Note: the PDK is modified. The flow below ran on ASAP7 with modified .lib files, in which the cells' delays, pin capacitances and power were randomly rescaled. The results are therefore not those of the original ASAP7. The other PDK files (.lef, .gds, wire RC) are unchanged.

===== config.mk =====
export PLATFORM = asap7
export DESIGN_NAME = led_mode_detector
export DESIGN_NICKNAME = d
export VERILOG_FILES = /design/src/rtl/led_mode_detector_pkg.sv /design/src/rtl/led_mode_detector_window_stats.sv /design/src/rtl/led_mode_detector.sv
export SDC_FILE = /design/constraint.sdc
export NUM_CORES = 1
export LEC_CHECK = 0
export BC_NLDM_LIB_FILES = /design/modified/asap7sc7p5t_AO_RVT_FF_nldm_211120.lib /design/modified/asap7sc7p5t_INVBUF_RVT_FF_nldm_220122.lib /design/modified/asap7sc7p5t_OA_RVT_FF_nldm_211120.lib /design/modified/asap7sc7p5t_SIMPLE_RVT_FF_nldm_211120.lib /design/modified/asap7sc7p5t_SEQ_RVT_FF_nldm_220123.lib
export BUFFER_PORTS_ARGS = -buffer_cell BUFx3_ASAP7_75t_R
export CAP_MARGIN = 20
export CORE_AREA = 3 3 9.2 9.4
export CORNER = BC
export CTS_CLUSTER_DIAMETER = 40
export DETAILED_ROUTE_END_ITERATION = 16
export DIE_AREA = 0 0 12.2 12.4
export PLACE_DENSITY_LB_ADDON = 0.05
export SYNTH_ARGS = -nofsm -noshare
export SYNTH_HDL_FRONTEND = slang
export SYNTH_SLANG_ARGS = --single-unit

===== constraint.sdc =====
# times in ps, capacitances in fF
create_clock -name clk -period 260 [get_ports clk]
set_input_delay 26 -clock clk [delete_from_list [all_inputs] [get_ports clk]]
set_output_delay 26 -clock clk [all_outputs]
set_load 2 [all_outputs]

===== src/rtl/led_mode_detector_pkg.sv =====
// Shared light-mode definitions used by both the LED driver and the detector,
// plus the per-window classification rule.
package led_mode_detector_pkg;

  // 2-bit light-mode encoding shared with the driver side
  typedef enum logic [1:0] {
    MODE_OFF   = 2'b00,
    MODE_ON    = 2'b01,
    MODE_BLINK = 2'b10,
    MODE_DIM   = 2'b11
  } light_mode_e;

  // Result of classifying one window; known=0 means UNKNOWN
  typedef struct packed {
    logic        known;
    light_mode_e mode;
  } win_class_t;

  // Confirm counter width, enough for CONFIRM up to 4
  localparam int unsigned CONF_W = 3;

  // Map a window's high-sample count and transition count to a class
  function automatic win_class_t classify(input int unsigned h,
                                          input int unsigned t,
                                          input int unsigned win);
    win_class_t c;
    c.known = 1'b1;
    c.mode  = MODE_OFF;
    if (h == 0 && t == 0) begin
      c.mode = MODE_OFF;
    end else if (h == win && t == 0) begin
      c.mode = MODE_ON;
    end else if (h == win / 2 && t == 2) begin
      c.mode = MODE_BLINK;
    end else if (h == (3 * win) / 4 && t == win / 2) begin
      c.mode = MODE_DIM;
    end else begin
      c.known = 1'b0;
      c.mode  = MODE_OFF;
    end
    return c;
  endfunction

endpackage


===== src/rtl/led_mode_detector_window_stats.sv =====
// led_window_stats: free-running window counter with per-window high-sample
// (H) and transition (T) accumulation. The final H/T of a window are offered
// combinationally on the window's last sample so the caller can register them.
module led_window_stats
  import led_mode_detector_pkg::*;
#(
  parameter int unsigned WIN = 16
) (
  input  logic                     clk,
  input  logic                     reset,
  input  logic                     en_i,
  input  logic                     smp_i,
  output logic                     win_last_c_o,
  output logic [$clog2(WIN):0]     h_c_o,
  output logic [$clog2(WIN):0]     t_c_o
);

  localparam int unsigned CNT_W = $clog2(WIN);
  localparam int unsigned ACC_W = CNT_W + 1;

  logic [CNT_W-1:0] cnt_q, cnt_d;
  logic [ACC_W-1:0] h_q, h_d, t_q, t_d;
  logic             prev_q, prev_d;
  logic [ACC_W-1:0] h_sum, t_sum;
  logic             win_last;

  // Next-state: count the window, accumulate H/T, clear on the last sample
  always_comb begin
    cnt_d    = cnt_q;
    h_d      = h_q;
    t_d      = t_q;
    prev_d   = prev_q;
    h_sum    = h_q + ACC_W'(smp_i);
    t_sum    = t_q + ACC_W'(smp_i ^ prev_q);
    win_last = en_i && (cnt_q == CNT_W'(WIN - 1));
    if (en_i) begin
      cnt_d  = cnt_q + CNT_W'(1);
      prev_d = smp_i;
      h_d    = win_last ? '0 : h_sum;
      t_d    = win_last ? '0 : t_sum;
    end
  end

  // State registers
  always_ff @(posedge clk or posedge reset) begin
    if (reset) begin
      cnt_q  <= '0;
      h_q    <= '0;
      t_q    <= '0;
      prev_q <= 1'b0;
    end else begin
      cnt_q  <= cnt_d;
      h_q    <= h_d;
      t_q    <= t_d;
      prev_q <= prev_d;
    end
  end

  assign win_last_c_o = win_last;
  assign h_c_o        = h_sum;
  assign t_c_o        = t_sum;

endmodule


===== src/rtl/led_mode_detector.sv =====
// led_mode_detector: classifies the LED drive waveform per window
// (OFF/ON/BLINK/DIM) and reports a mode once it is confirmed over CONFIRM
// consecutive agreeing windows. The first window after reset is a warm-up.
// Optional macro LED_MODE_DETECTOR_SYNC_EN adds a 2-flop input synchronizer;
// window counting is held off until that pipeline is primed, so every output
// event moves exactly 2 cycles later.
module led_mode_detector
  import led_mode_detector_pkg::*;
#(
  parameter int unsigned WIN     = 16,
  parameter int unsigned CONFIRM = 2
) (
  input  logic       clk,
  input  logic       reset,
  input  logic       led,
  output logic [1:0] mode,
  output logic       mode_valid,
  output logic       mode_chg,
  output logic       win_done,
  output logic       bad
);

  localparam int unsigned ACC_W = $clog2(WIN) + 1;

  logic             smp;
  logic             stats_en;
  logic             win_last_c;
  logic [ACC_W-1:0] h_c, t_c;
  win_class_t       cls;

`ifdef LED_MODE_DETECTOR_SYNC_EN
  logic [1:0] sync_q;
  logic [1:0] prime_q;

  // Input synchronizer plus a matching prime chain gating window counting
  always_ff @(posedge clk or posedge reset) begin
    if (reset) begin
      sync_q  <= '0;
      prime_q <= '0;
    end else begin
      sync_q  <= {sync_q[0], led};
      prime_q <= {prime_q[0], 1'b1};
    end
  end

  assign smp      = sync_q[1];
  assign stats_en = prime_q[1];
`else
  assign smp      = led;
  assign stats_en = 1'b1;
`endif

  led_window_stats #(
    .WIN (WIN)
  ) u_stats (
    .clk          (clk),
    .reset        (reset),
    .en_i         (stats_en),
    .smp_i        (smp),
    .win_last_c_o (win_last_c),
    .h_c_o        (h_c),
    .t_c_o        (t_c)
  );

  assign cls = classify(32'(h_c), 32'(t_c), WIN);

  logic              warm_q, warm_d;
  logic [CONF_W-1:0] conf_q, conf_d;
  light_mode_e       prev_mode_q, prev_mode_d;
  light_mode_e       mode_q, mode_d;
  logic              valid_q, valid_d;
  logic              chg_q, chg_d;
  logic              done_q, done_d;
  logic              bad_q, bad_d;

  // Next-state: warm-up discard, confirm counting and mode update per window
  always_comb begin
    warm_d      = warm_q;
    conf_d      = conf_q;
    prev_mode_d = prev_mode_q;
    mode_d      = mode_q;
    valid_d     = valid_q;
    chg_d       = 1'b0;
    done_d      = 1'b0;
    bad_d       = 1'b0;
    if (win_last_c) begin
      if (warm_q) begin
        warm_d = 1'b0;
      end else begin
        done_d = 1'b1;
        if (!cls.known) begin
          bad_d  = 1'b1;
          conf_d = '0;
        end else begin
          if (conf_q != '0 && cls.mode == prev_mode_q) begin
            conf_d = (conf_q >= CONF_W'(CONFIRM)) ? CONF_W'(CONFIRM)
                                                  : conf_q + CONF_W'(1);
          end else begin
            conf_d = CONF_W'(1);
          end
          prev_mode_d = cls.mode;
          if (conf_d == CONF_W'(CONFIRM) && (cls.mode != mode_q || !valid_q)) begin
            mode_d  = cls.mode;
            valid_d = 1'b1;
            chg_d   = 1'b1;
          end
        end
      end
    end
  end

  // State and output registers
  always_ff @(posedge clk or posedge reset) begin
    if (reset) begin
      warm_q      <= 1'b1;
      conf_q      <= '0;
      prev_mode_q <= MODE_OFF;
      mode_q      <= MODE_OFF;
      valid_q     <= 1'b0;
      chg_q       <= 1'b0;
      done_q      <= 1'b0;
      bad_q       <= 1'b0;
    end else begin
      warm_q      <= warm_d;
      conf_q      <= conf_d;
      prev_mode_q <= prev_mode_d;
      mode_q      <= mode_d;
      valid_q     <= valid_d;
      chg_q       <= chg_d;
      done_q      <= done_d;
      bad_q       <= bad_d;
    end
  end

  assign mode       = mode_q;
  assign mode_valid = valid_q;
  assign mode_chg   = chg_q;
  assign win_done   = done_q;
  assign bad        = bad_q;

endmodule


===== asap7_excerpts/config.mk =====
# Some lines of asap7/config.mk
# A value set with ?= is a default, which the design's own settings replace.
export DONT_USE_CELLS          = *x1p*_ASAP7* *xp*_ASAP7*
export DONT_USE_CELLS          += SDF* ICG*
export IO_PLACER_H             ?= M4
export IO_PLACER_V             ?= M5
export MIN_ROUTING_LAYER       ?= M2
export MIN_CLK_ROUTING_LAYER   ?= M4
export MAX_ROUTING_LAYER       ?= M7

===== asap7_excerpts/tech.lef =====
# Some lines of asap7/lef/asap7_tech_1x_201209.lef
LAYER M1
  TYPE ROUTING ;
  DIRECTION VERTICAL ;
  PITCH 0.036 ;
  WIDTH 0.018 ;
END M1
LAYER M2
  TYPE ROUTING ;
  DIRECTION HORIZONTAL ;
  WIDTH 0.018 ;
  PITCH 0.045 0.036 ;
END M2
LAYER M3
  TYPE ROUTING ;
  DIRECTION VERTICAL ;
  PITCH 0.036 ;
  WIDTH 0.018 ;
END M3
LAYER M4
  TYPE ROUTING ;
  DIRECTION HORIZONTAL ;
  PITCH 0.048 ;
  WIDTH 0.024 ;
END M4
LAYER M5
  TYPE ROUTING ;
  DIRECTION VERTICAL ;
  PITCH 0.048 ;
  WIDTH 0.024 ;
END M5
LAYER M6
  TYPE ROUTING ;
  DIRECTION HORIZONTAL ;
  PITCH 0.064 ;
  WIDTH 0.032 ;
END M6
LAYER M7
  TYPE ROUTING ;
  DIRECTION VERTICAL ;
  PITCH 0.064 ;
  WIDTH 0.032 ;
  TYPE ROUTING ;
  DIRECTION VERTICAL ;
END M7
# Some lines of asap7/lef/asap7sc7p5t_28_R_1x_220121a.lef
SITE asap7sc7p5t
  CLASS CORE ;
  SIZE 0.054 BY 0.270 ;
END asap7sc7p5t

===== asap7_excerpts/setRC.tcl =====
# Some lines of asap7/setRC.tcl
# Resistance in kohm and capacitance in fF, per um of wire. Final timing uses extracted values instead.
set_layer_rc -layer M2 -resistance 4.62311E-02 -capacitance 1.84542E-01
set_layer_rc -layer M3 -resistance 3.63251E-02 -capacitance 1.53955E-01
set_layer_rc -layer M4 -resistance 2.03083E-02 -capacitance 1.89434E-01
set_layer_rc -layer M5 -resistance 1.93005E-02 -capacitance 1.71593E-01
set_layer_rc -layer M6 -resistance 1.18619E-02 -capacitance 1.76146E-01
set_layer_rc -layer M7 -resistance 1.25311E-02 -capacitance 1.47030E-01
set_wire_rc -signal -resistance 3.23151E-02 -capacitance 1.73323E-01
set_wire_rc -clock -resistance 5.13971E-02 -capacitance 1.44549E-01

===== asap7_excerpts/modified/cells.lib =====
/* modified .lib (not the original values) */
/* An excerpt, not the whole library; the values are the modified ones that the flow read. Cells:
   for some kinds of gate, the type with the most total area after synthesis of run 1. It also
   covers part of the worst setup path after layout of run 1. Delay tables are given for some arcs
   of that path, cut to the rows and columns near its slews and loads. Where several tables fit an
   arc's edges, the slowest sets its delay; tables that set no delay on this path are left out.
   Further tables are examples, with their first few index points only. Units and nominal
   conditions, the same in each file, are given once. Everything else is left out. */
/* /design/modified/asap7sc7p5t_AO_RVT_FF_nldm_211120.lib (modified) */
library (asap7sc7p5t_AO_RVT_FF_nldm_211120) {
  delay_model : table_lookup;
  capacitive_load_unit (1,ff);
  leakage_power_unit : "1pW";
  time_unit : "1ps";
  voltage_unit : "1V";
  input_threshold_pct_fall : 50;
  input_threshold_pct_rise : 50;
  nom_voltage : 0.77;
  output_threshold_pct_fall : 50;
  output_threshold_pct_rise : 50;
  slew_lower_threshold_pct_fall : 10;
  slew_lower_threshold_pct_rise : 10;
  slew_upper_threshold_pct_fall : 90;
  slew_upper_threshold_pct_rise : 90;
  lu_table_template (delay_template_7x7_x1) {
    variable_1 : input_net_transition;
    variable_2 : total_output_net_capacitance;
  }
  cell (AO22x1_ASAP7_75t_R) {
    area : 0.13122;
    pin (Y) {
      direction : output;
      function : "(A1 * A2) + (B1 * B2)";
      timing () {
        related_pin : "A2";
        timing_sense : positive_unate;
        timing_type : combinational;
        when : "(A1 * !B1 * B2)";
        cell_fall (delay_template_7x7_x1) {
          index_1 ("10, 20, 40");
          index_2 ("1.44, 2.88, 5.76");
          values ( \
            "13.7313, 16.3413, 20.9568", \
            "15.1657, 17.7663, 22.3707", \
            "17.4937, 20.133, 24.8334" \
          );
        }
      }
    }
    pin (A1) {
      direction : input;
      capacitance : 0.48154;
      rise_capacitance : 0.48154;
      fall_capacitance : 0.481269;
    }
    pin (A2) {
      direction : input;
      capacitance : 0.523268;
      rise_capacitance : 0.516844;
      fall_capacitance : 0.523268;
    }
    pin (B1) {
      direction : input;
      capacitance : 0.509804;
      rise_capacitance : 0.509804;
      fall_capacitance : 0.503781;
    }
    pin (B2) {
      direction : input;
      capacitance : 0.54071;
      rise_capacitance : 0.54071;
      fall_capacitance : 0.54004;
    }
  }
  cell (AO31x2_ASAP7_75t_R) {
    area : 0.23328;
    leakage_power () {
      value : 109.134;
    }
    pin (Y) {
      direction : output;
      function : "(A1 * A2 * A3) + (B)";
    }
    pin (A1) {
      direction : input;
      capacitance : 1.43447;
      rise_capacitance : 1.41548;
      fall_capacitance : 1.43447;
    }
    pin (A2) {
      direction : input;
      capacitance : 1.3429;
      rise_capacitance : 1.3429;
      fall_capacitance : 1.34099;
    }
    pin (A3) {
      direction : input;
      capacitance : 1.33122;
      rise_capacitance : 1.33122;
      fall_capacitance : 1.32939;
    }
    pin (B) {
      direction : input;
      capacitance : 1.15533;
      rise_capacitance : 1.15533;
      fall_capacitance : 1.15454;
    }
  }
}
/* /design/modified/asap7sc7p5t_INVBUF_RVT_FF_nldm_220122.lib (modified) */
library (asap7sc7p5t_INVBUF_RVT_FF_nldm_211120) {
  lu_table_template (delay_template_7x7_x1) {
    variable_1 : input_net_transition;
    variable_2 : total_output_net_capacitance;
  }
  cell (BUFx6f_ASAP7_75t_R) {
    area : 0.1458;
    leakage_power () {
      value : 229.618;
    }
    pin (Y) {
      direction : output;
      function : "A";
      timing () {
        related_pin : "A";
        timing_sense : positive_unate;
        timing_type : combinational;
        cell_rise (delay_template_7x7_x1) {
          index_1 ("5, 10, 20");
          index_2 ("2.88, 5.76, 11.52");
          values ( \
            "7.04315, 8.11333, 9.96395", \
            "8.03578, 9.10054, 10.9351", \
            "9.63295, 10.7101, 12.5526" \
          );
        }
      }
    }
    pin (A) {
      direction : input;
      capacitance : 1.83976;
      rise_capacitance : 1.83976;
      fall_capacitance : 1.83488;
    }
  }
  cell (INVx1_ASAP7_75t_R) {
    area : 0.04374;
    leakage_power () {
      value : 29.3546;
    }
    pin (Y) {
      direction : output;
      function : "!A";
      timing () {
        related_pin : "A";
        timing_sense : negative_unate;
        timing_type : combinational;
        cell_rise (delay_template_7x7_x1) {
          index_1 ("5, 10");
          index_2 ("0.72, 1.44, 2.88");
          values ( \
            "2.93439, 4.05016, 6.235", \
            "3.76945, 5.00027, 7.17527" \
          );
        }
      }
    }
    pin (A) {
      direction : input;
      capacitance : 0.96404;
      rise_capacitance : 0.963986;
      fall_capacitance : 0.96404;
    }
  }
}
/* /design/modified/asap7sc7p5t_OA_RVT_FF_nldm_211120.lib (modified) */
library (asap7sc7p5t_OA_RVT_FF_nldm_211120) {
  lu_table_template (delay_template_7x7_x1) {
    variable_1 : input_net_transition;
    variable_2 : total_output_net_capacitance;
  }
  cell (OAI21x1_ASAP7_75t_R) {
    area : 0.11664;
    leakage_power () {
      value : 46.703;
    }
    pin (Y) {
      direction : output;
      function : "(!A1 * !A2) + (!B)";
      timing () {
        related_pin : "A1";
        timing_sense : negative_unate;
        timing_type : combinational;
        cell_rise (delay_template_7x7_x1) {
          index_1 ("5, 10, 20");
          index_2 ("0.72, 1.44");
          values ( \
            "4.57446, 5.72402", \
            "5.47771, 6.60924", \
            "6.98514, 8.3847" \
          );
        }
      }
    }
    pin (A1) {
      direction : input;
      capacitance : 1.47466;
      rise_capacitance : 1.47466;
      fall_capacitance : 1.45765;
    }
    pin (A2) {
      direction : input;
      capacitance : 1.28391;
      rise_capacitance : 1.28236;
      fall_capacitance : 1.28391;
    }
    pin (B) {
      direction : input;
      capacitance : 1.64088;
      rise_capacitance : 1.64014;
      fall_capacitance : 1.64088;
    }
  }
}
/* /design/modified/asap7sc7p5t_SIMPLE_RVT_FF_nldm_211120.lib (modified) */
library (asap7sc7p5t_SIMPLE_RVT_FF_nldm_250407) {
  lu_table_template (delay_template_7x7) {
    variable_1 : input_net_transition;
    variable_2 : total_output_net_capacitance;
  }
  power_lut_template (power_template_7x7) {
    variable_1 : input_transition_time;
    variable_2 : total_output_net_capacitance;
  }
  cell (AND2x2_ASAP7_75t_R) {
    area : 0.08748;
    cell_leakage_power : 90.4756;
    leakage_power () {
      value : 90.4756;
    }
    pin (Y) {
      direction : output;
      function : "(A * B)";
      timing () {
        related_pin : "A";
        timing_sense : positive_unate;
        timing_type : combinational;
        cell_rise (delay_template_7x7) {
          index_1 ("5, 10, 20");
          index_2 ("1.44, 2.88");
          values ( \
            "13.0472, 15.2813", \
            "13.9181, 16.15", \
            "15.4723, 17.7161" \
          );
        }
      }
      internal_power () {
        related_pin : "B";
        rise_power (power_template_7x7) {
          index_1 ("5, 10");
          index_2 ("1.44, 2.88, 5.76");
          values ( \
            "0.981706, 1.01449, 1.04604", \
            "0.966861, 0.995517, 1.03026" \
          );
        }
      }
    }
    pin (A) {
      direction : input;
      capacitance : 0.803048;
      rise_capacitance : 0.803048;
      fall_capacitance : 0.787015;
    }
    pin (B) {
      direction : input;
      capacitance : 0.819356;
      rise_capacitance : 0.818117;
      fall_capacitance : 0.819356;
    }
  }
  cell (NAND2x1_ASAP7_75t_R) {
    area : 0.08748;
    cell_leakage_power : 64.9903;
    leakage_power () {
      value : 64.9903;
    }
    pin (Y) {
      direction : output;
      function : "(!A) + (!B)";
      timing () {
        related_pin : "B";
        timing_sense : negative_unate;
        timing_type : combinational;
        cell_rise (delay_template_7x7) {
          index_1 ("5, 10, 20, 40, 80");
          index_2 ("0.72, 1.44, 2.88, 5.76");
          values ( \
            "3.92465, 5.23662, 7.73464, 12.5764", \
            "4.91644, 6.24733, 8.75083, 13.6266", \
            "6.32911, 8.0892, 10.8768, 15.7616", \
            "8.39771, 10.7037, 14.3633, 20.0885", \
            "11.4972, 14.5336, 19.331, 26.9096" \
          );
        }
      }
    }
    pin (A) {
      direction : input;
      capacitance : 1.07898;
      rise_capacitance : 1.07898;
      fall_capacitance : 1.04531;
    }
    pin (B) {
      direction : input;
      capacitance : 1.08055;
      rise_capacitance : 1.07894;
      fall_capacitance : 1.08055;
    }
  }
  cell (NOR2x1_ASAP7_75t_R) {
    area : 0.08748;
    cell_leakage_power : 29.8174;
    leakage_power () {
      value : 29.8174;
    }
    pin (Y) {
      direction : output;
      function : "(!A * !B)";
      timing () {
        related_pin : "A";
        timing_sense : negative_unate;
        timing_type : combinational;
        cell_rise (delay_template_7x7) {
          index_1 ("5, 10");
          index_2 ("0.72, 1.44");
          values ( \
            "5.28561, 6.75721", \
            "6.23502, 7.75359" \
          );
        }
      }
    }
    pin (A) {
      direction : input;
      capacitance : 1.25286;
      rise_capacitance : 1.21066;
      fall_capacitance : 1.25286;
    }
    pin (B) {
      direction : input;
      capacitance : 1.26982;
      rise_capacitance : 1.26982;
      fall_capacitance : 1.26756;
    }
  }
  cell (OR2x2_ASAP7_75t_R) {
    area : 0.08748;
    cell_leakage_power : 51.2635;
    leakage_power () {
      value : 51.2635;
    }
    pin (Y) {
      direction : output;
      function : "(A) + (B)";
    }
    pin (A) {
      direction : input;
      capacitance : 0.602825;
      rise_capacitance : 0.589587;
      fall_capacitance : 0.602825;
    }
    pin (B) {
      direction : input;
      capacitance : 0.600644;
      rise_capacitance : 0.600644;
      fall_capacitance : 0.600045;
    }
  }
  cell (OR5x1_ASAP7_75t_R) {
    area : 0.11664;
    pin (Y) {
      direction : output;
      function : "(A) + (B) + (C) + (D) + (E)";
      timing () {
        related_pin : "D";
        timing_sense : positive_unate;
        timing_type : combinational;
        cell_fall (delay_template_7x7) {
          index_1 ("5, 10");
          index_2 ("1.44, 2.88, 5.76");
          values ( \
            "27.6941, 31.8712, 38.7515", \
            "28.4516, 32.6181, 39.506" \
          );
        }
      }
    }
    pin (A) {
      direction : input;
      capacitance : 0.595707;
      rise_capacitance : 0.595707;
      fall_capacitance : 0.593708;
    }
    pin (B) {
      direction : input;
      capacitance : 0.548602;
      rise_capacitance : 0.536638;
      fall_capacitance : 0.548602;
    }
    pin (C) {
      direction : input;
      capacitance : 0.546498;
      rise_capacitance : 0.533953;
      fall_capacitance : 0.546498;
    }
    pin (D) {
      direction : input;
      capacitance : 0.546924;
      rise_capacitance : 0.533405;
      fall_capacitance : 0.546924;
    }
    pin (E) {
      direction : input;
      capacitance : 0.589731;
      rise_capacitance : 0.575352;
      fall_capacitance : 0.589731;
    }
  }
  cell (TIEHIx1_ASAP7_75t_R) {
    area : 0.04374;
    cell_leakage_power : 0.527556;
    leakage_power () {
      value : 0.527556;
    }
    pin (H) {
      direction : output;
      function : "1";
    }
  }
  cell (XNOR2x2_ASAP7_75t_R) {
    area : 0.16038;
    cell_leakage_power : 115.774;
    leakage_power () {
      value : 115.774;
    }
    pin (Y) {
      direction : output;
      function : "(A * B) + (!A * !B)";
      timing () {
        related_pin : "B";
        timing_sense : negative_unate;
        timing_type : combinational;
        when : "!A";
        cell_fall (delay_template_7x7) {
          index_1 ("5, 10, 20");
          index_2 ("1.44, 2.88, 5.76");
          values ( \
            "14.4904, 16.0213, 18.5294", \
            "15.1985, 16.7263, 19.2341", \
            "16.3255, 17.8542, 20.3676" \
          );
        }
      }
      internal_power () {
        related_pin : "B";
        rise_power (power_template_7x7) {
          index_1 ("5, 10, 20");
          index_2 ("1.44, 2.88");
          values ( \
            "1.84501, 1.87413", \
            "1.82739, 1.85476", \
            "1.8167, 1.84463" \
          );
        }
      }
    }
    pin (A) {
      direction : input;
      capacitance : 1.23375;
      rise_capacitance : 1.22645;
      fall_capacitance : 1.23375;
    }
    pin (B) {
      direction : input;
      capacitance : 1.15635;
      rise_capacitance : 1.15635;
      fall_capacitance : 1.04677;
    }
  }
}
/* /design/modified/asap7sc7p5t_SEQ_RVT_FF_nldm_220123.lib (modified) */
library (asap7sc7p5t_SEQ_RVT_FF_nldm_220123) {
  lu_table_template (delay_template_7x7) {
    variable_1 : input_net_transition;
    variable_2 : total_output_net_capacitance;
  }
  power_lut_template (passive_power_template_7x1) {
    variable_1 : input_transition_time;
  }
  cell (DFFASRHQNx1_ASAP7_75t_R) {
    area : 0.37908;
    leakage_power () {
      value : 120.123;
    }
    pin (QN) {
      direction : output;
      function : "IQN";
      timing () {
        related_pin : "CLK";
        timing_sense : non_unate;
        timing_type : rising_edge;
        cell_fall (delay_template_7x7) {
          index_1 ("20, 40");
          index_2 ("2.88, 5.76");
          values ( \
            "38.8353, 46.1548", \
            "41.9799, 49.3053" \
          );
        }
      }
    }
    pin (CLK) {
      direction : input;
      capacitance : 0.538373;
      rise_capacitance : 0.538373;
      fall_capacitance : 0.538165;
      internal_power () {
        when : "(!D * !RESETN * !SETN * !QN)";
        rise_power (passive_power_template_7x1) {
          index_1 ("5, 10");
          values ( \
            "0.357915, 0.352736" \
          );
        }
      }
    }
    pin (D) {
      direction : input;
      capacitance : 0.667069;
      rise_capacitance : 0.667069;
      fall_capacitance : 0.663947;
    }
    pin (RESETN) {
      direction : input;
      capacitance : 0.859113;
      rise_capacitance : 0.859113;
      fall_capacitance : 0.856324;
    }
    pin (SETN) {
      direction : input;
      capacitance : 1.24597;
      rise_capacitance : 1.24346;
      fall_capacitance : 1.24597;
    }
    ff (IQN,IQNN) {
      clear : "!SETN";
      clocked_on : "CLK";
      next_state : "!D";
      preset : "!RESETN";
    }
  }
}

# results with the modified .lib
### Word-level counts from Yosys, hierarchy flattened

Index checks and enable logic that the tools add are counted.
W data, S select, Z words.

| storage, ports and cells | value |
|---|---|
| register bits | 27 |
| output and inout port bits | 6 |
| word-level logic and storage cells | 67 |

| cells by class | value |
|---|---|
| add/sub/neg operators | 4 |
| magnitude comparators | 1 |
| equality and inequality tests | 9 |
| muxes and demuxes | 25 |
| bitwise logic cells | 2 |
| reductions and logical operators | 14 |

Operator list:

| kind | count |
|---|---|
| $mux W3 | 6 |
| $eq A5 B4 Y1 const B | 3 |
| $mux W1 | 13 |
| $logic_not A5 Y1 | 2 |
| $mux W5 | 2 |
| $mux W2 | 4 |
| $logic_and A1 B1 Y1 | 6 |
| $add A5 B1 Y5 | 1 |
| $add A5 B5 Y5 | 1 |
| $eq A5 B2 Y1 const B | 1 |
| $eq A5 B5 Y1 const B | 1 |
| $add A4 B1 Y4 const B | 1 |
| $eq A4 B4 Y1 const B | 1 |
| $reduce_and A4 Y1 | 1 |
| $add A3 B1 Y3 const B | 1 |
| $eq A3 B2 Y1 const B | 1 |
| $ge A3 B2 Y1 const B | 1 |
| $reduce_and A3 Y1 | 1 |
| $reduce_bool A3 Y1 | 1 |
| $eq A2 B2 Y1 | 1 |
| $ne A2 B2 Y1 | 1 |
| $reduce_and A2 Y1 | 1 |
| $logic_not A1 Y1 | 1 |
| $logic_or A1 B1 Y1 | 1 |
| 2 further kinds | 2 |

### Longest topological paths before layout

Gate-level depths: netlist of run 1.

| depth | value |
|---|---|
| word-level depth | 20 |
| mapped depth | 9 |
| gate-level depth less buffers | 8 |

### Modules after synthesis

From an unflattened synthesis of run 1, not the netlist that was laid out.

| unflattened totals | value |
|---|---|
| cell total of the unflattened synthesis | 145 |
| area, all modules | 21.622 µm² |

Modules (own cells, without submodules):

| module | times used | cells an instance | area each (µm²) |
|---|---|---|---|
| led_window_stats | 1 | 81 | 12.480 |
| led_mode_detector | 1 | 64 | 9.142 |

### Worst setup path after synthesis of run 1

No wires, ideal clock.

| timing path | value |
|---|---|
| path kind | register -> register |
| start point | register u_stats.t_q[0] |
| end point | register mode_q[1], in the netlist mode[1] |
| library setup time | 11.2 ps |
| data arrival time | 195.5 ps |
| setup slack | 53.3 ps |
| stages on the path, launching flop included | 9 |
| buffers on the path | 0 |
| clock period less this slack | 206.7 ps |
| cells stage by stage | DFFASRHQNx1 OR3x1 OR3x2 AO22x1 OR4x1 NAND2x1 XNOR2x2 OR5x1 AOI21x1 |

| between the ends | value |
|---|---|
| word-level cells in the longest chain between the ends | 16 |
| elaborated cells between the ends (all ways) | 27 |

Ends and longest elaborated chain:

| element | RTL line | source |
|---|---|---|
| start: declaration | led_mode_detector_window_stats.sv:22 | `logic [ACC_W-1:0] h_q, h_d, t_q, t_d;` |
| start signal: assignment | led_mode_detector_window_stats.sv:54 | `t_q <= t_d;` |
| $add A5 B5 Y5 * | led_mode_detector_window_stats.sv:34 | `t_sum = t_q + ACC_W'(smp_i ^ prev_q);` |
| $eq A5 B4 Y1 | led_mode_detector_pkg.sv:35 | `end else if (h == (3 * win) / 4 && t == win / 2) begin` |
| $logic_and A1 B1 Y1 | led_mode_detector_pkg.sv:35 |  |
| $mux W2 | led_mode_detector_pkg.sv:35 |  |
| $mux W2 | led_mode_detector_pkg.sv:33 | `end else if (h == win / 2 && t == 2) begin` |
| $mux W2 | led_mode_detector_pkg.sv:31 | `end else if (h == win && t == 0) begin` |
| $mux W2 | led_mode_detector_pkg.sv:29 | `if (h == 0 && t == 0) begin` |
| $eq A2 B2 Y1 | led_mode_detector.sv:95 | `if (conf_q != '0 && cls.mode == prev_mode_q) begin` |
| $logic_and A1 B1 Y1 | led_mode_detector.sv:95 |  |
| $mux W3 | led_mode_detector.sv:95 |  |
| $mux W3 | led_mode_detector.sv:91 | `if (!cls.known) begin` |
| $mux W3 | led_mode_detector.sv:87 | `if (warm_q) begin` |
| $mux W3 | led_mode_detector.sv:86 | `if (win_last_c) begin` |
| $eq A3 B2 Y1 | led_mode_detector.sv:102 | `if (conf_d == CONF_W'(CONFIRM) && (cls.mode != mode_q \|\| !valid_q)) begin` |
| $logic_and A1 B1 Y1 | led_mode_detector.sv:102 |  |
| $reduce_and A4 Y1 (no source line) | -- |  |
| end signal: assignment | led_mode_detector.sv:127 | `mode_q <= mode_d;` |
| end: declaration | led_mode_detector.sv:70 | `light_mode_e mode_q, mode_d;` |

Every way passes the cells marked *; elsewhere a longest branch is shown, timed or not. The select of a mux whose other input is x is not followed.
A chain may end at the register's enable or synchronous reset.

### Worst setup path in the final report of run 1

| timing path | value |
|---|---|
| start point | register u_stats.t_q[0] |
| end point | register valid_q, in the netlist mode_valid |

| between the ends | value |
|---|---|
| word-level cells in the longest chain between the ends | 16 |
| elaborated cells between the ends (all ways) | 27 |

Ends and longest elaborated chain:

| element | RTL line | source |
|---|---|---|
| $add A5 B5 Y5 * | led_mode_detector_window_stats.sv:34 |  |
| $eq A5 B4 Y1 | led_mode_detector_pkg.sv:35 |  |
| $logic_and A1 B1 Y1 | led_mode_detector_pkg.sv:35 |  |
| $mux W2 | led_mode_detector_pkg.sv:35 |  |
| $mux W2 | led_mode_detector_pkg.sv:33 |  |
| $mux W2 | led_mode_detector_pkg.sv:31 |  |
| $mux W2 | led_mode_detector_pkg.sv:29 |  |
| $eq A2 B2 Y1 | led_mode_detector.sv:95 |  |
| $logic_and A1 B1 Y1 | led_mode_detector.sv:95 |  |
| $mux W3 | led_mode_detector.sv:95 |  |
| $mux W3 | led_mode_detector.sv:91 |  |
| $mux W3 | led_mode_detector.sv:87 |  |
| $mux W3 | led_mode_detector.sv:86 |  |
| $eq A3 B2 Y1 | led_mode_detector.sv:102 |  |
| $logic_and A1 B1 Y1 | led_mode_detector.sv:102 |  |
| $reduce_and A4 Y1 (no source line) * | -- |  |
| end signal: assignment | led_mode_detector.sv:128 | `valid_q <= valid_d;` |
| end: declaration | led_mode_detector.sv:71 | `logic valid_q, valid_d;` |

Marked as above.

### Cells and area after synthesis of run 1, for the excerpt's cell types

Cells by type:

| cell type | count | area of all instances (µm²) |
|---|---|---|
| DFFASRHQNx1 | 26 | 9.856 |
| AND2x2 | 11 | 0.962 |
| XNOR2x2 | 6 | 0.962 |
| NAND2x1 | 9 | 0.787 |
| INVx1 | 17 | 0.744 |
| OAI21x1 | 6 | 0.700 |
| NOR2x1 | 7 | 0.612 |
| OR2x2 | 7 | 0.612 |
| OR5x1 | 5 | 0.583 |
| AO31x2 | 2 | 0.467 |
| AO22x1 | 3 | 0.394 |
| BUFx6f | 1 | 0.146 |
| TIEHIx1 | 1 | 0.044 |
| types not in the excerpt (18) | 46 | 5.263 |
| total | 147 | 22.132 |

### Cell delays on the worst setup path of the routed design of run 1

Loads are pin plus wire capacitance. Wire resistance can move a delay away from a plain table lookup.

| launch | value |
|---|---|
| path kind | register -> register |
| clock arrival at the launching flip-flop | 24.1 ps |

Arcs:

| cell type | arc | edge in and out | input wire delay (ps) | input slew (ps) | fanout | load capacitance (fF) | cell delay (ps) |
|---|---|---|---|---|---|---|---|
| DFFASRHQNx1 | CLK to QN | rise to fall | 0.0 | 21.0 | 5 | 5.17 | 44.5 |
| OR3x1 | B to Y | fall to fall | 0.5 | 30.3 | 3 | 2.82 | 25.0 |
| OR3x2 | C to Y | fall to fall | 0.2 | 15.8 | 4 | 4.40 | 25.5 |
| AO22x1 | A2 to Y | fall to fall | 0.4 | 15.3 | 3 | 2.22 | 15.8 |
| OR4x1 | D to Y | fall to fall | 0.2 | 10.2 | 2 | 2.09 | 25.3 |
| NAND2x1 | B to Y | fall to rise | 0.1 | 14.0 | 3 | 3.60 | 10.7 |
| XNOR2x2 | B to Y | rise to fall | 0.2 | 17.5 | 3 | 2.16 | 16.7 |
| OR5x1 | D to Y | fall to fall | 0.2 | 6.4 | 3 | 4.20 | 35.1 |
| NAND2x1 | B to Y | fall to rise | 0.3 | 24.8 | 1 | 0.70 | 6.8 |

| end of the path | value |
|---|---|
| data arrival time | 231.6 ps |
| required time | 274.7 ps |
| setup slack | 43.0 ps |

# results with the modified .lib
==> out/metrics.yaml, run 1 <==
detailed_routing:
  drt_first_pass_iters: 2
  vias: 1447
  ant_nets: 0
  wl_m4_um: 32
  drt-m2-wl_um: 142
  wl_per_cell_um: 1.55
  drc: 0
  wl_um: 350
  wl_m3_um: 167
  drt_iter0_drc: 39
  viasPerCell: 6.40
clocking:
  clock-root-buffer: "BUFx2"
  cts_sinks: 26
  h-tree-depth: 1
  numCtsBuffers: 3
  cts_setup_buffers: 0
  ctsHoldBuffers: 0
  clkLatencyLatePin_ps: 25
  cts_tree: "built"
  path_clk_slew_ps: 21
  post_cts_resized: 0
  clockBufferDepth: 2
critical_path:
  path_cells: "OR3x1 -> OR3x2 -> AO22x1 -> OR4x1 -> NAND2x1 -> XNOR2x2 -> OR5x1 -> NAND2x1"
  critPathSlowestCell: "DFFASRHQNx1"
  worstPathRequired_ps: 275
  crit_family: "simple AND/OR/NAND/NOR gates"
  cpPeakStageDelay_ps: 45
  worst-setup-path-type: "flip-flop to flip-flop"
  crit_path_end_kind: "flip-flop"
  path_buf_inv: 0
  start_kind: "flip-flop"
  crit_fanout: 5
  crit_path_frequent_cell: "NAND2x1"
  cp.arrival_ps: 232
cells_and_area:
  num_antenna_cells: 0
  final_area_sq_um: 25.3
  area_growth_syn_to_layout_pct: 14.2
  final_nets: 186
  drive_gt1_frac: 0.308
  final_cell_mix: "DFFASRHQNx1, TIEHIx1, INVx1"
logic_synthesis:
  synth_cell_types: 31
  ys_seq_area_frac: 0.445
  synth.area.top_cells: "DFFASRHQNx1, AND2x2, XNOR2x2"
  ys.flop_type: "DFFASRHQNx1"
  synth_seq_cells: 26
  syn-cell-area_sq_um: 22.1
  synth.top_cell.area_share: 0.445
  async_flop_share: 1.00
  yosysTopAreaCell: "DFFASRHQNx1"
  yosys_warnings: 1
  syn-instance-count: 147
  synth_area_per_cell_sq_um: 0.151
timing:
  setup_viol: 0
  post-route-min-period_ps: 217
  worst_slew_pin_slew_ps: 95.5
  maxSlewViolCount: 0
  fin_crit_sh: 0.834
  clock.fmax_mhz: 4610
  slew_headroom: 0.702
  final-hold-violation-count: 0
  fin_skew_ps: 2.84
  setup-tns-final_ps: 0
  rsz0062_at_grt: "false"
grt:
  grt_use_m3: 0.0572
  grt_overflow_total: 0
  grt_pass1_vias: 1364
  grt_pass1_wl_um: 605
  use_m4: 0.0112
  grt_start_max_net_pins: 27
  gr-usage-all-layers: 0.0295
  m2_usage: 0.0664
  busiest_layer: "M2"
placement:
  dp_hpwl_um: 279
  globalplace.congestion: 0.513
  placedInstanceArea_sq_um: 25.0
  portBuffers: 8
run:
  cap_violations: 0
floorplanning:
  ios: 9
  dieWidth_um: 12.2
  dieHeight_um: 12.4
  dieArea_sq_um: 151
  initial_core_util: 0.605
  core.rowCount: 22
  core_sq_um: 36.6
power_and_ir_drop:
  p_leak_nw: 9.36
  power_density_nw_per_um2: 9580
  ir_drop_mv: 3.02
outcome:
  status: "finished clean"
hold_path:
  hp-class: "primary input to flip-flop"
[kinds of logic (layout without fill, tap and decap cells)]
family / Yosys count / after routing / synth area share
compound gates: 27 / 27 / 0.157
buf+inv: 19 / 29 / 0.0435
simple gates: 62 / 62 / 0.265
other cells: 1 / 26 / 0.00198
xor+xnor: 12 / 12 / 0.0870
flops: 26 / 26 / 0.445
[per-stage QoR]
| step | std cells | total power, mW | setup slack, ps | hold slack, ps | utilization |
|---|---|---|---|---|---|
| after floorplan | 172 | 0.172 | 53.3 | 18.4 | - |
| after global placement | 222 | 0.175 | 49.3 | 29.6 | 0.683 |
| after detailed placement | 222 | 0.175 | 45.4 | 30.0 | 0.683 |
| after CTS | 226 | 0.244 | 43.8 | 2.41 | 0.691 |
| after global routing | 226 | 0.251 | 38.9 | 1.54 | 0.691 |
| final | 226 | 0.242 | 43.0 | 2.77 | 0.691 |
[worst reg2reg max path: cells and delay by family (launching register included)]
family                    cells  stage delay, ps
and+or+nand+nor               6             130
DFF                           1              45
xor gates and xnor gates      1              17
AOI/OAI and AO/OA             1              16
[cell type report]
| cell class | instances | area [sq um] |
|---|---|---|
| Fill cell | 184 | 11.3 |
| Multi-Input combinational cell | 101 | 11.3 |
| Sequential cell | 26 | 9.86 |
| Tap cell | 44 | 1.28 |
| Tie cell | 26 | 1.14 |
| Inverter | 17 | 0.744 |
| Timing Repair Buffer | 8 | 0.700 |
| Clock buffer | 3 | 0.219 |
| Clock inverter | 1 | 0.0583 |
[power by group]
group	switching, mW	internal, mW	total (mW)
clock	0.0493	0.0204	0.0697
sequential	0.00712	0.109	0.116
combinational	0.0255	0.0305	0.0560
total	0.0820	0.160	0.242
[flip-flops by register name, indices dropped and copies added, names as in the netlist]
name	count
u_stats.h_q	5
u_stats.prev_q	1
prev_mode_q	2
u_stats.cnt_q	4
warm_q	1
mode_chg	1
u_stats.t_q	5
win_done	1
mode	2
bad	1
conf_q	2
mode_valid	1
[final timing paths]
path                             startpoint          endpoint  slack, ps  cells after the start
hold / removal                          led    u_stats.prev_q          3                      1
min in group asynchronous             reset         conf_q[1]         20                      2
setup / recovery             u_stats.t_q[0]        mode_valid         43                      8
setup reg to reg             u_stats.t_q[0]        mode_valid         43                      8
max in group asynchronous             reset            warm_q        206                      2
hold reg to reg            u_stats.cnt_q[0]  u_stats.cnt_q[0]         30                      0
[synth_stat cells, types with 2 or more instances]
cell,instances
NOR2x1,7
NAND2x1,9
INVx1,17
AND2x2,11
AO22x1,3
OR5x1,5
OA211x2,2
AND3x1,6
XNOR2x2,6
OAI22x1,2
AO21x1,2
OR2x2,7
XOR2x2,6
AOI21x1,2
AO31x2,2
OAI21x1,6
OR4x1,6
DFFASRHQNx1,26
OA21x2,6
OR3x1,5
[routing by layer]
metal | vias up | part of all wire
M1 | 549 | -
M2 | 809 | 0.41
M3 | 78 | 0.48
M4 | 11 | 0.091
M5 | 0 | 0.023
M6 | 0 | 0
M7 | - | 0
Power figures use the tool's default switching activity.
==> run 2, diff against run 1 <==
--- a/config.mk
+++ b/config.mk
@@ -8,11 +8,11 @@
 export BC_NLDM_LIB_FILES = /design/modified/asap7sc7p5t_AO_RVT_FF_nldm_211120.lib /design/modified/asap7sc7p5t_INVBUF_RVT_FF_nldm_220122.lib /design/modified/asap7sc7p5t_OA_RVT_FF_nldm_211120.lib /design/modified/asap7sc7p5t_SIMPLE_RVT_FF_nldm_211120.lib /design/modified/asap7sc7p5t_SEQ_RVT_FF_nldm_220123.lib
 export BUFFER_PORTS_ARGS = -buffer_cell BUFx3_ASAP7_75t_R
 export CAP_MARGIN = 20
-export CORE_AREA = 3 3 9.2 9.4
+export CORE_AREA = 3 3 9.6 9.8
 export CORNER = BC
 export CTS_CLUSTER_DIAMETER = 40
 export DETAILED_ROUTE_END_ITERATION = 16
-export DIE_AREA = 0 0 12.2 12.4
+export DIE_AREA = 0 0 12.6 12.8
 export PLACE_DENSITY_LB_ADDON = 0.05
 export SYNTH_ARGS = -nofsm -noshare
 export SYNTH_HDL_FRONTEND = slang
==> constraint.sdc (replaced) <==
# times in ps, capacitances in fF
create_clock -name clk -period 180 [get_ports clk]
set_input_delay 18 -clock clk [delete_from_list [all_inputs] [get_ports clk]]
set_output_delay 18 -clock clk [all_outputs]
set_load 2 [all_outputs]
# results with the modified .lib
==> run 2 against run 1 <==
Effect of this change:
- the run now ends with setup timing unresolved
- global-route usage about the same
- flip-flop and latch count is the same
- first-iteration DRC count shrank 15%
- power increased by 51%
- via count up 5.7%
- critical path depth unchanged
- register-to-register slack worse by 61 ps
- worst hold slack improved by 4.2 ps
- sequential share of layout area shrank 4.0 points
- critical endpoint is now mode[1]
- highest routed layer unchanged
==> out/metrics.yaml, run 2 (same netlist as run 1, synthesis figures left out) <==
critical_path:
  worstPathRequired_ps: 195
  path_cells: "OR3x1 -> OR3x2 -> NAND2x1 -> OR5x1 -> AND3x2 -> NOR2x1 -> OR5x1 -> AOI21x1"
  crit_fanout: 4
  crit_path_end_kind: "flip-flop"
  cpPeakStageDelay_ps: 41
  crit_path_frequent_cell: "OR5x1"
  critPathSlowestCell: "DFFASRHQNx1"
  worst-setup-path-type: "flip-flop to flip-flop"
  cp.arrival_ps: 213
  start_kind: "flip-flop"
detailed_routing:
  ant_nets: 0
  wl_m4_um: 22
  wl_per_cell_um: 1.43
  drt_first_pass_iters: 2
  drt_iter0_drc: 33
  wl_m3_um: 179
  wl_um: 372
  viasPerCell: 5.86
  vias: 1529
  drc: 0
  drt-m2-wl_um: 158
run:
  cap_violations: 0
cells_and_area:
  final_cell_mix: "BUFx3, DFFASRHQNx1, TIEHIx1"
  final_common_cell: "BUFx3"
  num-fill-cells: 234
  area_growth_syn_to_layout_pct: 27.2
  multi_input_area_sq_um: 11.3
  num_antenna_cells: 0
  utilization: 0.665
  seqCellArea_sq_um: 9.86
  drive_gt1_frac: 0.418
  final_nets: 217
  final_cells: 261
  top_regs: "u_stats.h_q (5), u_stats.t_q (5), u_stats.cnt_q (4)"
floorplanning:
  dieHeight_um: 12.8
  core_sq_um: 42.3
  dieArea_sq_um: 161
  initial_core_util: 0.523
  ios: 9
  dieWidth_um: 12.6
  core.rowCount: 24
placement:
  globalplace.congestion: 0.507
  dp_slack_ps: -22.7
  portBuffers: 8
  place_inst: 254
  dp_hpwl_um: 301
clocking:
  cts_tree: "built"
  clockBufferDepth: 2
  cts_sinks: 26
  clkLatencyLatePin_ps: 25
  clock-root-buffer: "BUFx2"
  numCtsBuffers: 3
  h-tree-depth: 1
  path_clk_slew_ps: 21
timing:
  setup_viol: 5
  worst_slack_ps: -17.5
  fin_skew_ps: 3.18
  clock.fmax_mhz: 5060
  final-hold-violation-count: 0
  slew_headroom: 0.703
  worst_slew_pin_slew_ps: 95.1
  maxSlewViolCount: 0
  setup-tns-final_ps: -62.6
  post-route-min-period_ps: 197
  rsz0062_at_grt: "true"
  fin_crit_sh: 1.10
power_and_ir_drop:
  total_power_uw: 365
  p_leak_nw: 12.5
  power_density_nw_per_um2: 13000
  ir_drop_mv: 3.21
grt:
  grt_overflow_total: 0
  grt_start_max_net_pins: 27
  grt_pass1_wl_um: 644
  gr-usage-all-layers: 0.0290
  grt_pass1_vias: 1460
hold_path:
  hp-class: "primary input to flip-flop"
outcome:
  violations: "setup timing"
  status: "complete, but fails checks"
run 2: changes by cell type in the layout (fill, tap and decap cells not counted):
cell / delta
BUFx3: +30
AO22x1: -1
AO22x2: +1
BUFx2: +1
NOR2x1: -1
NOR2x2: +1
run 2: final timing paths:
kind / from / to / slack (ps) / cells past startpoint
worst max-delay path: u_stats.t_q[0] / mode[1] / -17 / 8
worst min-delay path: led / u_stats.prev_q / 7 / 3
worst max register to register: u_stats.t_q[0] / mode[1] / -17 / 8
worst min register to register: u_stats.cnt_q[0] / u_stats.cnt_q[0] / 30 / 0
max in group asynchronous: reset / warm_q / 135 / 2
min in group asynchronous: reset / u_stats.cnt_q[1] / 11 / 2
run 2: layout make-up:
cell class,count,area share
clock inverter,1,0.00207
timing repair buffer,39,0.121
sequential,26,0.350
clock buffer,3,0.00777
tie,26,0.0404
multi-input combinational,101,0.403
tap,48,0.0497
inverter,17,0.0264
run 2: power breakdown:
group / internal, mW / switching, mW
Clock: 0.0294 / 0.0709
Combinational: 0.0563 / 0.0417
Sequential: 0.158 / 0.00868
run 2: timing repair:
action                     CTS  global route
hold buffers                 1             0
hold endpoints to repair     1             0
setup endpoints to repair    6             6
gates resized for setup      0             1
setup buffers                2             0
pin swaps                    4            11
run 2: worst max-delay path, delay by kind of cell, from the launching register on:
| kind | cells | cell delay [ps] |
|---|---|---|
| and+or+nand+nor | 7 | 138 |
| DFF | 1 | 41 |
| AOI/OAI and AO/OA | 1 | 7 |
run 2: routing by layer:
| layer | GRT usage | vias to the layer above | part of all wire |
|---|---|---|---|
| M1 | - | 611 | - |
| M2 | 0.0672 | 849 | 0.42 |
| M3 | 0.0560 | 61 | 0.48 |
| M4 | 0.00749 | 8 | 0.059 |
| M5 | 0.00973 | 0 | 0.030 |
| M6 | 0 | 0 | 0 |
| M7 | 0 | - | 0 |
run 2: per-stage QoR:
stage | hold slack [ps] | instance area [sq um]
final | 6.99 | 28.2
after global routing | 6.03 | 28.2
after CTS | 6.41 | 28.1
after detailed placement | 27.3 | 27.6
after global placement | 27.4 | 27.6
after floorplan | 10.4 | 23.2
==> run 3, diff against run 2 <==
--- a/config.mk
+++ b/config.mk
@@ -14,6 +14,7 @@
 export DETAILED_ROUTE_END_ITERATION = 16
 export DIE_AREA = 0 0 12.6 12.8
 export PLACE_DENSITY_LB_ADDON = 0.05
+export RECOVER_POWER = 50
 export SYNTH_ARGS = -nofsm -noshare
 export SYNTH_HDL_FRONTEND = slang
 export SYNTH_SLANG_ARGS = --single-unit
# results with the modified .lib
==> run 3 against run 2 <==
Effect of this change:
- the run still ends with setup timing unresolved
- clock-buffer cell count stayed put
- critical path depth unchanged
- utilization shrank 0.069 points
- register-to-register slack about the same
==> out/metrics.yaml, run 3 (same netlist as run 1, synthesis figures left out) <==
detailed_routing:
  wl_um: 372
  drt_iter0_drc: 33
  drt_first_pass_iters: 2
  viasPerCell: 5.86
  drc: 0
  dr.max_layer_used: "M5"
  vias: 1530
  wl_m3_um: 179
  wl_m4_um: 22
  ant_nets: 0
  wl_per_cell_um: 1.43
  drt-m2-wl_um: 158
grt:
  grt_overflow_total: 0
  grt_start_max_net_pins: 27
  gr-usage-all-layers: 0.0290
  grt_pass1_wl_um: 644
  grt_pass1_vias: 1460
hold_path:
  hp-class: "primary input to flip-flop"
critical_path:
  crit_path_frequent_cell: "OR5x1"
  crit_family: "simple AND/OR/NAND/NOR gates"
  path_buf_inv: 0
  path_cells: "OR3x1 -> OR3x2 -> NAND2x1 -> OR5x1 -> AND3x2 -> NOR2x1 -> OR5x1 -> AOI21x1"
  crit_path_end_kind: "flip-flop"
  cpPeakStageDelay_ps: 41
  start_kind: "flip-flop"
  worst-setup-path-type: "flip-flop to flip-flop"
  crit_fanout: 4
  worstPathRequired_ps: 195
  cp.arrival_ps: 213
  critPathSlowestCell: "DFFASRHQNx1"
floorplanning:
  dieWidth_um: 12.6
  core.rowCount: 24
  initial_core_util: 0.523
  dieArea_sq_um: 161
  ios: 9
  core_sq_um: 42.3
  dieHeight_um: 12.8
timing:
  post-route-min-period_ps: 197
  maxSlewViolCount: 0
  worst_slack_ps: -17.5
  clock.fmax_mhz: 5060
  final-hold-violation-count: 0
  timing.hold.ws_ps: 8.61
  worst_slew_pin_slew_ps: 95.2
  fin_skew_ps: 3.18
  fin_crit_sh: 1.10
  slew_headroom: 0.703
  setup_viol: 5
  rsz0062_at_grt: "true"
placement:
  dp_hpwl_um: 301
  placedInstanceArea_sq_um: 27.6
  dp_slack_ps: -22.7
  portBuffers: 8
  globalplace.congestion: 0.507
clocking:
  clock-root-buffer: "BUFx2"
  numCtsBuffers: 3
  clkLatencyLatePin_ps: 25
  h-tree-depth: 1
  cts_sinks: 26
  clockBufferDepth: 2
  path_clk_slew_ps: 21
  cts_tree: "built"
cells_and_area:
  utilization: 0.664
  final_common_cell: "BUFx3"
  final_area_sq_um: 28.1
  top_regs: "u_stats.h_q (5), u_stats.t_q (5), u_stats.cnt_q (4)"
  final_cell_mix: "BUFx3, DFFASRHQNx1, TIEHIx1"
  num_antenna_cells: 0
  area_growth_syn_to_layout_pct: 27.1
  drive_gt1_frac: 0.418
  final_nets: 217
power_and_ir_drop:
  power_density_nw_per_um2: 13000
  p_leak_nw: 12.5
  total_power_uw: 364
  ir_drop_mv: 3.21
run:
  cap_violations: 0
outcome:
  status: "complete, but fails checks"
  violations: "setup timing"
-- run 3: cell types whose count changed in the layout (fill, tap and decap cells not counted) --
cell | before | now
BUFx2 | 4 | 6
BUFx3 | 38 | 36
-- run 3: area by class of cell --
type	count	area (sq um)
Fill cell	234	14.2
Multi-Input combinational cell	101	11.3
Sequential cell	26	9.86
Timing Repair Buffer	39	3.37
Tap cell	48	1.40
Tie cell	26	1.14
Inverter	17	0.744
Clock buffer	3	0.219
Clock inverter	1	0.0583
-- run 3: worst reg2reg max path, delay by kind of cell, from the launching register on --
family | cells | stage delay [ps]
compound gates | 1 | 8
flops | 1 | 41
simple gates | 7 | 140
-- run 3: final timing paths --
kind	from	endpoint	slack, ps	depth (start not counted)
max	u_stats.t_q[0]	mode[1]	-17	8
min	led	u_stats.prev_q	9	3
max reg2reg	u_stats.t_q[0]	mode[1]	-17	8
min reg2reg	u_stats.cnt_q[0]	u_stats.cnt_q[0]	30	0
max in group asynchronous	reset	warm_q	134	2
min in group asynchronous	reset	u_stats.cnt_q[1]	12	2
-- run 3: metrics by stage --
stage          setup TNS (ps)  cells
2_1_floorplan           -75.6    172
3_3_place_gp            -81.5    254
3_5_place_dp            -94.3    254
4_1_cts                 -74.0    261
5_1_grt                 -87.4    261
6_report                -62.6    261
-- run 3: metal layers --
metal | track usage | vias up
M7 | 0 | -
M6 | 0 | 0
M5 | 0.00973 | 0
M4 | 0.00749 | 8
M3 | 0.0560 | 61
M2 | 0.0672 | 850
M1 | - | 611
-- run 3: power by group --
| part | switching (mW) | internal, mW | leakage, nW |
|---|---|---|---|
| Clock | 0.0709 | 0.0294 | 0.144 |
| Combinational | 0.0416 | 0.0559 | 10.6 |
| Sequential | 0.00868 | 0.158 | 1.77 |
| Total | 0.121 | 0.243 | 12.5 |
-- run 3: what timing repair did --
action                                  4_1_cts  5_1_grt
endpoints found under the setup margin        6        6
pin swaps                                     4       11
hold endpoints to repair                      1        0
gates resized for setup                       0        1
setup buffers                                 2        0
hold buffers                                  1        0
